### config.mk
export PLATFORM = ihp-sg13g2
export DESIGN_NAME = pulse_width_meter
export DESIGN_NICKNAME = d
export VERILOG_FILES = /design/src/rtl/pulse_width_meter.sv
export SDC_FILE = /design/constraint.sdc
export NUM_CORES = 1
export LEC_CHECK = 0
export CAP_MARGIN = 5
export CORE_MARGIN = 17
export CORE_UTILIZATION = 56
export DETAILED_ROUTE_END_ITERATION = 8
export DONT_BUFFER_PORTS = 1
export PLACE_DENSITY = 0.78
export SLEW_MARGIN = 20
export SYNTH_ARGS = -nofsm -noshare
export SYNTH_HDL_FRONTEND = slang
export SYNTH_SLANG_ARGS = --single-unit
### constraint.sdc
create_clock -name clk -period 1.29 [get_ports clk]
set_clock_uncertainty 0.1 [all_clocks]
set_input_delay 0.0645 -clock clk [delete_from_list [all_inputs] [get_ports clk]]
set_output_delay 0.0645 -clock clk [all_outputs]
set_load 0.005 [all_outputs]
### src/rtl/pulse_width_meter.sv
// Measures the high width of a monitored signal from its rise/fall event pulses
// and queues one {width, saturated} record per completed pulse in a 2-entry FIFO.
module pulse_width_meter #(
    parameter int WIDTH = 16
) (
    input  logic             clk,
    input  logic             rst,
    input  logic             rise_i,
    input  logic             fall_i,
    input  logic             clr_i,
    output logic             out_valid,
    input  logic             out_ready,
    output logic [WIDTH-1:0] out_width,
    output logic             out_sat,
    output logic             busy_o,
    output logic             overrun_o,
    output logic             err_o
);

    // Handshake: a record transfers on any rising edge where out_valid && out_ready.
    // out_valid/out_width/out_sat come only from registers, never from out_ready,
    // and hold steady from the moment out_valid rises until the record is taken.

    typedef enum logic {
        IDLE    = 1'b0,
        MEASURE = 1'b1
    } state_t;

    localparam logic [WIDTH-1:0] CNT_MAX = '1;
    localparam logic [WIDTH-1:0] CNT_ONE = WIDTH'(1);

    state_t           state;
    logic [WIDTH-1:0] cnt;
    logic             sat;

    logic             push;
    logic             proto_err;

    logic [WIDTH-1:0] fifo_width [2];
    logic             fifo_sat   [2];
    logic             rd_ptr;
    logic             wr_ptr;
    logic [1:0]       fifo_cnt;

    logic             pop;
    logic             fifo_full;
    logic             push_ok;
    logic             push_drop;

    // Event decode: which events complete a record and which are protocol faults.
    always_comb begin
        push      = 1'b0;
        proto_err = 1'b0;
        case (state)
            IDLE: begin
                if (rise_i && fall_i) proto_err = 1'b1;
            end
            MEASURE: begin
                if (fall_i) push = 1'b1;
                if (rise_i && !fall_i) proto_err = 1'b1;
            end
            default: begin
                push      = 1'b0;
                proto_err = 1'b0;
            end
        endcase
    end

    assign pop       = out_valid && out_ready;
    assign fifo_full = (fifo_cnt == 2'd2);
    // A pop in the same cycle frees a slot, so a push into a full FIFO still lands.
    assign push_ok   = push && (!fifo_full || pop);
    assign push_drop = push && fifo_full && !pop;

    always_ff @(posedge clk) begin
        if (rst) begin
            state <= IDLE;
            cnt   <= '0;
            sat   <= 1'b0;
        end else begin
            case (state)
                IDLE: begin
                    if (rise_i && !fall_i) begin
                        state <= MEASURE;
                        cnt   <= CNT_ONE;
                        sat   <= 1'b0;
                    end
                end
                MEASURE: begin
                    if (rise_i) begin
                        // Either a lost pulse or fall-then-rise: both restart the count.
                        cnt <= CNT_ONE;
                        sat <= 1'b0;
                    end else if (fall_i) begin
                        state <= IDLE;
                        cnt   <= '0;
                        sat   <= 1'b0;
                    end else if (cnt == CNT_MAX) begin
                        sat <= 1'b1;
                    end else begin
                        cnt <= cnt + CNT_ONE;
                    end
                end
                default: begin
                    state <= IDLE;
                    cnt   <= '0;
                    sat   <= 1'b0;
                end
            endcase
        end
    end

    always_ff @(posedge clk) begin
        if (rst) begin
            rd_ptr   <= 1'b0;
            wr_ptr   <= 1'b0;
            fifo_cnt <= 2'd0;
        end else begin
            if (push_ok) begin
                fifo_width[wr_ptr] <= cnt;
                fifo_sat[wr_ptr]   <= sat;
                wr_ptr             <= ~wr_ptr;
            end
            if (pop) rd_ptr <= ~rd_ptr;
            case ({push_ok, pop})
                2'b10:   fifo_cnt <= fifo_cnt + 2'd1;
                2'b01:   fifo_cnt <= fifo_cnt - 2'd1;
                default: fifo_cnt <= fifo_cnt;
            endcase
        end
    end

    // Sticky status: a new event in the same cycle as clr_i takes priority.
    always_ff @(posedge clk) begin
        if (rst) begin
            overrun_o <= 1'b0;
            err_o     <= 1'b0;
        end else begin
            overrun_o <= push_drop | (overrun_o & ~clr_i);
            err_o     <= proto_err | (err_o & ~clr_i);
        end
    end

    assign busy_o    = (state == MEASURE);
    assign out_valid = (fifo_cnt != 2'd0);
    assign out_width = out_valid ? fifo_width[rd_ptr] : '0;
    assign out_sat   = out_valid ? fifo_sat[rd_ptr] : 1'b0;

endmodule

==> metrics, run 1 <==
status=complete, but fails checks; failing checks=fanout limit; endpoints failing hold=0; worst path arrival time=1.34 ns; yosys synthesis warning count=1; P&R area growth vs syn=22.8%; WL final=9150 microns; VDD IR max=4.93 mV; CTS tree=built; wire length per cell=21.7 microns; crit end category=register; grt ovf=0; final slew viol count=0; CP max stage delay=0.18 ns; Antenna Cells=0; internal power=0.00352 W; Final Wtd Congestion=0.488; Pwr Density=617 nW/um^2; number of global-route vias before repair=2,383; first-pass GRT wire length=14,300 microns; critical-path maximum fanout=6; die width=133 microns; Core ar.=9300 sq um; Clk Tree Root Cell=buf_4; Post-DRT Antenna Nets=0; Setup crit start kind=register; DR iter-0 viols=146; f_max=804 MHz; H-tree levels=4; synthesized instance count=300; largest cells by area after synthesis=dfrbpq_1, mux2_1, a21oi_1; Die ar.=17,600 sq um; starting density of the core=58.8%; critical path class=reg2reg; fill count=423; drt via density=5.66; clk sinks=59; NumNets Final=424; Synth top area share=52.9%; min-delay worst type=in2reg; area taken by multi-input logic gates=2340 sq um; top cell type by total area after synthesis=dfrbpq_1; I/O Buffers=0; Synth cell types=31; Yosys reg bits=59; post-DP HPWL=6380 microns; Gate power share=3.9%; clock power share=35.4%; critical path data required time=1.39 ns; most frequent cells in the layout=tiehi, dfrbpq_1, buf_1, a21oi_1, mux2_1; sequential power share=60.7%; RSZ-0062 raised after global routing=yes; slowest CP cell=dfrbpq_1; DRC viols=0; Buf+Inv Stages, Crit Path=2; cell-by-cell trace of the critical path=nand4_1 > buf_1 > nor3_2 > and2_2 > buf_2 > nor2_1 > nor3_1; Setup TNS=0 ns; Max-slew headroom=92.6%; Post-Route Utilization=72.2%; Mapped Avg Cell Area=18.2 sq um; Clock Pin Slew Worst Setup and Hold Paths=0.03 ns; Psw=0.000624 W; DRT Pass-1 Iters=4; largest net degree at the start of global routing=21; # rows=25; max-fanout violation count=1; Worst-Margin Slew=0.186 ns; clock buffer depth=2; Tot GR Track Use=7.40%; Seq/Total Area, Yosys=52.9%; Crit path max-delay family=simple AND/OR/NAND/NOR gates; FF+latch area=2890 sq um; CTS buffer count=17; Tmin final=1.24 ns; synthesized cell area=5460 sq um; Net Sw Frac=15.1%; Setup Viol. Count Final=0; vias=2,383; Pwr Total=0.00414 W; Max-Cap Viols=0; Tap Count=0; initial antenna violation count=0; commonest non-fill, non-tap cell in the layout=tiehi; period utilisation layout=96.4%; Die Ht=133 microns; leakage=198 nW; clock latency at the later pin of the worst-skew pair=0.33 ns; share of cells above drive strength 1=10.2%; Ports=27
-- power groups by stage --
stage	combinational [W]	sequential (W)	clock, W
after detailed placement	0.000123	0.00254	0
final	0.000163	0.00251	0.00146
after CTS	0.000149	0.00251	0.00149
after global routing	0.000183	0.00251	0.00157
after global placement	0.000120	0.00254	0
after floorplan	0.0000982	0.00254	0
-- layout make-up --
| type | instances | area share, % |
|---|---|---|
| flip-flops and latches | 59 | 43.1 |
| repair buffers | 56 | 8.49 |
| multi-input cells | 213 | 34.8 |
| clock inverters | 5 | 0.406 |
| tie cells | 59 | 6.38 |
| inverters | 12 | 0.973 |
| clock buffers | 17 | 5.84 |
-- flip-flops by register name, indices dropped and copies added, names as in the netlist, named ones only --
register	count
rd_ptr	1
fifo_width	32
fifo_cnt	2
sat	1
overrun_o	1
cnt	16
busy_o	1
err_o	1
wr_ptr	1
fifo_sat	2
-- synthesized netlist by cell type, drive strengths merged --
library cell  count
nand2b           23
and3              5
and4              1
mux2             35
xor2              3
nand4             8
nor3              8
or2               3
nand3b            3
a21o              5
tiehi             1
inv              12
a221oi            1
dfrbpq           59
nand2            27
a22oi             1
buf              15
or3               1
a21oi            33
nor4              3
xnor2             1
and2              7
o21ai            19
nor2             16
nor2b             3
nand3             7
-- cell families after synthesis --
| group | count (synthesis) | share of synthesized area [%] |
|---|---|---|
| buffers and inverters | 27 | 4.38 |
| other | 1 | 0.133 |
| and+or+nand+nor | 115 | 19.6 |
| muxes | 35 | 11.7 |
| xor gates and xnor gates | 4 | 1.06 |
| AOI/OAI and AO/OA | 59 | 10.3 |
| DFF | 59 | 52.9 |
-- path summary, 6_finish.rpt --
path,startpoint,endpoint,slack [ns],cells past startpoint
setup / recovery,cnt[5],cnt[11],0.05,7
hold / removal,rst,cnt[3],0.13,2
hold reg to reg,fifo_width[1][10],fifo_width[1][10],0.22,1
setup reg to reg,cnt[5],cnt[11],0.05,7
-- per-stage QoR --
stage / instance area, sq um / hold slack, ns / worst slack, ns / std cells
finish: 6710 / 0.132 / 0.0469 / 421
floorplan: 5880 / 0.0788 / 0.0495 / 358
detailed placement: 6060 / 0.0284 / 0.0409 / 385
CTS: 6620 / 0.145 / 0.00932 / 415
global route: 6710 / 0.127 / -0.00907 / 421
global placement: 6060 / 0.0278 / 0.0812 / 385
-- layer usage --
layer   track usage [%]  vias up  wire length [microns]
Metal1                -     1266                      -
Metal5                0        -                      0
Metal4                0        0                    260
Metal2             18.5     1059                   4970
Metal3             11.9       58                   3920
-- timing repair --
| action | CTS | global route |
|---|---|---|
| pin swaps | 0 | 5 |
| setup buffers | 0 | 3 |
| resized for setup | 3 | 10 |
| endpoints found under the setup margin | 8 | 55 |
| hold buffers | 8 | 0 |
| hold endpoints to repair | 51 | 0 |
(Power assumes the default switching activity.)
==> run 2: changes to the inputs <==
Settings changed: CTS_CLUSTER_SIZE from default to 5, PLACE_DENSITY 0.78 to 0.89.
==> metrics, run 2 (synthesis gave the netlist of run 1 again) <==
status=complete, but fails checks; failing checks=fanout limit, setup timing; I/O Buffers=0 (unchanged); Die Ht=133 microns (unchanged); leakage=206 nW (+3.9%); cell-by-cell trace of the critical path=nand4_1 > buf_2 > nor3_2 > a21oi_1 > o21ai_1 > a21o_1; r2r endpoint=cnt[7]; starting density of the core=58.8% (unchanged); Layout Cells excl Fill=425 (+0.95%); P&R area growth vs syn=23.5%; R2R setup slack=-0.02 ns (-0.07 ns); critical-path maximum fanout=5 (-1); RR Startpoint=cnt[4]; NumNets Final=428 (+0.94%); f_max=762 MHz (-5.2%); critical path startpoint=cnt[4]; min-delay worst type=in2reg; most frequent cells in the layout=tiehi, dfrbpq_1, buf_1, mux2_1, a21oi_1; final slew viol count=0 (unchanged); clock latency at the later pin of the worst-skew pair=0.34 ns (about the same); Largest register FFs=32 (unchanged); Psw=0.000636 W (+1.8%); Setup TNS=-0.0401 ns (-0.0401 ns); Setup Viol. Count Final=3 (+3); RSZ-0062 raised after global routing=yes; Worst-Margin Slew=0.285 ns (+0.0983 ns); Ports=27 (unchanged); first-pass GRT wire length=15,300 microns (+6.7%); Hold Slack=0.153 ns (+0.0211 ns); worst path arrival time=1.43 ns (+0.09 ns); Final Wtd Congestion=0.512 (+5.1%); CTS buffer count=17 (unchanged); final worst slack=-0.0217 ns (-0.0686 ns); Min-Delay Path Depth=4 (+2); Net Sw Frac=15.3% (+0.24 points); path depth of the worst reg2reg path=6 (-1); Crit. path cell count=6 (-1); sequential power share=60.7% (about the same); H-tree levels=4 (unchanged); Clk Tree Root Cell=buf_4; Core ar.=9300 sq um (unchanged); DR iter-0 viols=302 (+110%); Tmin final=1.31 ns (+0.0686 ns); Pwr Density=615 nW/um^2 (-0.31%); clock power share=35.5% (about the same); clk sinks=59 (unchanged); WL final=10,900 microns (+19%); Largest regs=fifo_width: 32 flops, cnt: 16 flops; Post-Place Cells=381 (-1.0%); largest net degree at the start of global routing=22 (+4.8%); max-fanout violation count=1 (unchanged); CP max stage delay=0.19 ns (about the same); vias=2,594 (+8.9%); post-DP HPWL=6730 microns (+5.5%); number of global-route vias before repair=2,382 (-0.042%); DRC viols=0 (unchanged); Tot GR Track Use=7.95% (+0.55 points); period utilisation layout=102% (+5.3 points); endpoints failing hold=0 (unchanged); Max-Cap Viols=0 (unchanged); Post-DRT Antenna Nets=0 (unchanged); Antenna Cells=0 (unchanged); VDD IR max=3.88 mV (-21%); initial antenna violation count=0 (unchanged); drt via density=6.10 (+7.8%); commonest non-fill, non-tap cell in the layout=tiehi; Crit path max-delay family=compound AO/OA/AOI/OAI gates; Buf+Inv Stages, Crit Path=1 (-1); DRT Pass-1 Iters=4 (unchanged); Tap Count=0 (unchanged); Post-Route Utilization=72.6% (+0.39 points); share of cells above drive strength 1=11.5% (+1.3 points); Setup crit start kind=register; critical path data required time=1.41 ns (+0.02 ns); CTS tree=built; Largest Register=fifo_width; # rows=25 (unchanged); Gate power share=3.9% (about the same); die width=133 microns (unchanged); Max-slew headroom=88.6% (-3.9 points); clock buffer depth=2 (unchanged); crit end category=register; critical path class=reg2reg; grt ovf=0 (unchanged); wire length per cell=25.6 microns (+18%); Worst setup endpoint=cnt[7]; Clock Pin Slew Worst Setup and Hold Paths=0.03 ns (about the same); internal power=0.00352 W (about the same); slowest CP cell=dfrbpq_1; Die ar.=17,600 sq um (unchanged)
run 2: worst min path at each step:
stage	startpoint	endpoint	slack, ns
finish	clr_i	overrun_o	0.15
global route	clr_i	overrun_o	0.17
CTS	clr_i	overrun_o	0.14
detailed placement	rst	rd_ptr	0.03
global placement	rst	overrun_o	0.02
floorplan	rise_i	err_o	0.08
run 2: power groups by stage:
stage	clock, W	combinational [W]	sequential [W]
floorplan	0	0.0000982	0.00254
global placement	0	0.000118	0.00254
detailed placement	0	0.000123	0.00254
CTS	0.00148	0.000147	0.00252
global route	0.00158	0.000178	0.00252
finish	0.00147	0.000161	0.00252
run 2: layout make-up:
cell class / count / area [sq um]
flip-flops and latches: 59 / 2900
repair buffers: 60 / 590
tie cells: 59 / 428
inverters: 12 / 65.3
fillers: 385 / 2550
clock inverters: 5 / 27.2
multi-input cells: 213 / 2350
clock buffers: 17 / 392
run 2: repair_timing:
item                       4_1_cts  5_1_grt
setup endpoints to repair       10       30
setup buffers                    0       12
hold endpoints to repair        40        0
hold buffers                     7        0
pin swaps                        0       10
gates resized for setup          4       13
run 2: per-layer routing:
layer   up-vias  routed length, microns  global-route usage, %
Metal5        -                      34                      0
Metal2     1157                    5720                   22.5
Metal3      158                    4050                   10.6
Metal1     1275                       -                      -
Metal4        4                    1070                  0.186
run 2: worst reg2reg max path, stage by stage (launching register included):
cell and delay (ns):
dfrbpq_1 0.19, nand4_1 0.14, buf_2 0.14, nor3_2 0.15, a21oi_1 0.19, o21ai_1 0.14
a21o_1 0.13
run 2: stage by stage:
| step | area (sq um) | setup slack, ns | power [W] |
|---|---|---|---|
| global route | 6750 | -0.0903 | 0.00427 |
| CTS | 6600 | 0.00620 | 0.00414 |
| finish | 6750 | -0.0217 | 0.00415 |
| floorplan | 5880 | 0.0495 | 0.00264 |
| global placement | 6060 | 0.0715 | 0.00266 |
| detailed placement | 6060 | 0.0333 | 0.00266 |
==> run 3: changes to the inputs <==
Settings changed: ABC_AREA from default to 1.
==> metrics, run 3 <==
Tap Count=0 (unchanged); Tmin final=1.75 ns (+0.436 ns); Die Ht=132 microns (-0.40%); critical path data required time=1.41 ns (about the same); status=complete, but fails checks; P&R area growth vs syn=29.6%; period utilisation layout=136% (+34 points); Seq/Total Area, Yosys=53.5% (+0.57 points); Synth top area share=53.5% (+0.57 points); Max-slew headroom=90.4% (+1.8 points); most frequent cells in the layout=nand2_1, tiehi, o21ai_1, dfrbpq_1, buf_1; initial antenna violation count=0 (unchanged); Detail Route Metal4 WL=1070 microns (about the same); first-pass GRT wire length=17,600 microns (+15%); CTS buffer count=17 (unchanged); final slew viol count=0 (unchanged); clk sinks=59 (unchanged); R2R setup slack=-0.46 ns (-0.44 ns); commonest non-fill, non-tap cell in the layout=nand2_1; Clock Pin Slew Worst Setup and Hold Paths=0.03 ns (about the same); ranking of synthesized cells by instance count=nand2_1, dfrbpq_1, o21ai_1; Metal2 Wirelength=6450 microns (+13%); Setup TNS=-6.99 ns (-6.95 ns); Largest register FFs=32 (unchanged); Psw=0.000832 W (+31%); Crit path max-delay family=simple AND/OR/NAND/NOR gates; wire length per cell=23.1 microns (-9.7%); final worst slack=-0.458 ns (-0.436 ns); I/O Buffers=0 (unchanged); post-DP HPWL=7310 microns (+8.6%); largest net degree at the start of global routing=17 (-23%); synthesized cell area=5410 sq um (-1.1%); Synth cell types=21 (-32%); DRT Pass-1 Iters=5 (+1); share of cells above drive strength 1=13.5% (+1.9 points); clock buffer depth=2 (unchanged); Ports=27 (unchanged); grt ovf=0 (unchanged); VDD IR max=9.93 mV (+160%); DR iter-0 viols=353 (+17%); Metal3 routed WL=4470 microns (+10%); number of global-route vias before repair=2,711 (+14%); Die ar.=17,500 sq um (-0.79%); f_max=572 MHz (-25%); Buf+Inv Stages, Crit Path=1 (unchanged); Setup Viol. Count Final=18 (+15); yosys synthesis warning count=1 (unchanged); worst path arrival time=1.87 ns (+0.44 ns); Synth Flop Type=dfrbpq_1; pre-CTS setup slack=-0.298 ns (-0.331 ns); critical-path maximum fanout=3 (-2); Largest Register=fifo_width; crit end category=register; Final Wtd Congestion=0.436 (-15%); cell mode on critical path=nor3_2; Net Sw Frac=18.0% (+2.7 points); drt via density=5.94 (-2.7%); cell-by-cell trace of the critical path=nand2_2 > nor3_2 > nand4_1 > nor3_2 > nand4_1 > nor3_2 > nand3_1 > nand2_2 > buf_1 > nand3_1 > nand2_1 > nor2b_1; H-tree levels=4 (unchanged); Pwr Density=660 nW/um^2 (+7.2%); NumNets Final=513 (+20%); Yosys reg bits=59 (unchanged); Hold Slack=0.0160 ns (-0.137 ns); Clk Tree Root Cell=buf_4; clock latency at the later pin of the worst-skew pair=0.34 ns (about the same); CP max stage delay=0.19 ns (about the same); Max-Cap Viols=0 (unchanged); synthesized instance count=371 (+24%); sequential power share=57.7% (-3.0 points); min-delay worst type=in2reg; Gate power share=7.5% (+3.6 points); max-fanout violation count=1 (unchanged); Antenna Cells=0 (unchanged); critical path class=reg2reg; clock power share=34.8% (-0.7 points); die width=132 microns (-0.40%); WL final=12,000 microns (+10%); Worst-Margin Slew=0.240 ns (-0.0448 ns); Largest regs=fifo_width: 32 flops, cnt: 16 flops; Setup crit start kind=register; CTS tree=built; Post-DRT Antenna Nets=0 (unchanged); largest cells by area after synthesis=dfrbpq_1, nand2_1, o21ai_1; # rows=25 (unchanged); starting density of the core=58.4% (-0.34 points); vias=3,087 (+19%); Mapped Avg Cell Area=14.6 sq um (-20%); leakage=196 nW (-4.8%); Core ar.=9250 sq um (-0.49%); slowest CP cell=dfrbpq_1; DRC viols=0 (unchanged); top cell type by total area after synthesis=dfrbpq_1; most frequent cell after synthesis=nand2_1; Tot GR Track Use=9.12% (+1.2 points); RSZ-0062 raised after global routing=yes; endpoints failing hold=0 (unchanged); Post-Route Utilization=75.7% (+3.1 points); failing checks=fanout limit, setup timing; internal power=0.00379 W (+7.8%)
[run 3: worst register-to-register path, stage delays in order, from the launching register on]
cell	delay, ns
dfrbpq_1	0.19
nand2_2	0.07
nor3_2	0.11
nand4_1	0.19
nor3_2	0.14
nand4_1	0.16
nor3_2	0.12
nand3_1	0.15
nand2_2	0.08
buf_1	0.11
nand3_1	0.12
nand2_1	0.07
nor2b_1	0.04
[run 3: cells by family (layout without fill, tap and decap cells)]
kind of cell           count (synthesis)  after routing  share of synthesized area [%]
DFF                                   59             59                           53.5
and+or+nand+nor                      151            151                           23.1
other                                  1             59                          0.134
AOI/OAI and AO/OA                     89             89                           15.0
buffers and inverters                 71            162                           8.26
[run 3: cell type report]
type | count | area (sq um)
flip-flops and latches | 59 | 2900
fillers | 346 | 2250
multi-input cells | 240 | 2100
repair buffers | 76 | 780
clock buffers | 27 | 464
tie cells | 59 | 428
inverters | 54 | 307
clock inverters | 5 | 27.2
[run 3: per-stage QoR]
step / instance area (sq um) / total power, W / cells
floorplan: 5840 / 0.00287 / 429
finish: 7010 / 0.00462 / 520
global placement: 6110 / 0.00294 / 466
global route: 7010 / 0.00477 / 520
CTS: 6830 / 0.00457 / 512
detailed placement: 6110 / 0.00296 / 466
[run 3: power groups by stage]
stage	Clock, W	Combinational [W]	Sequential, W
3_5_place_dp	0	0.000268	0.00269
2_1_floorplan	0	0.000199	0.00268
3_3_place_gp	0	0.000251	0.00269
5_1_grt	0.00171	0.000381	0.00268
4_1_cts	0.00161	0.000300	0.00266
6_report	0.00161	0.000346	0.00267
[run 3: metal layers]
layer	GRT usage [%]	up-vias	part of all wire (%)
Metal5	0	-	0.19
Metal4	0.188	6	8.9
Metal3	12.3	200	37
Metal2	25.7	1400	54
Metal1	-	1481	-
[run 3: repair_timing]
action | 4_1_cts | 5_1_grt
setup endpoints to repair | 24 | 62
pin swaps | 2 | 2
setup buffers | 4 | 6
hold buffers | 10 | 2
gates resized for setup | 10 | 27
endpoints found under the hold margin | 26 | 17
[run 3: path summary, 6_finish.rpt]
path                    startpoint               end  cells after the start
setup / recovery            cnt[0]            cnt[2]                     12
hold / removal                 rst  fifo_width[1][4]                      4
setup reg to reg            cnt[0]            cnt[2]                     12
hold reg to reg   fifo_width[1][4]  fifo_width[1][4]                      2
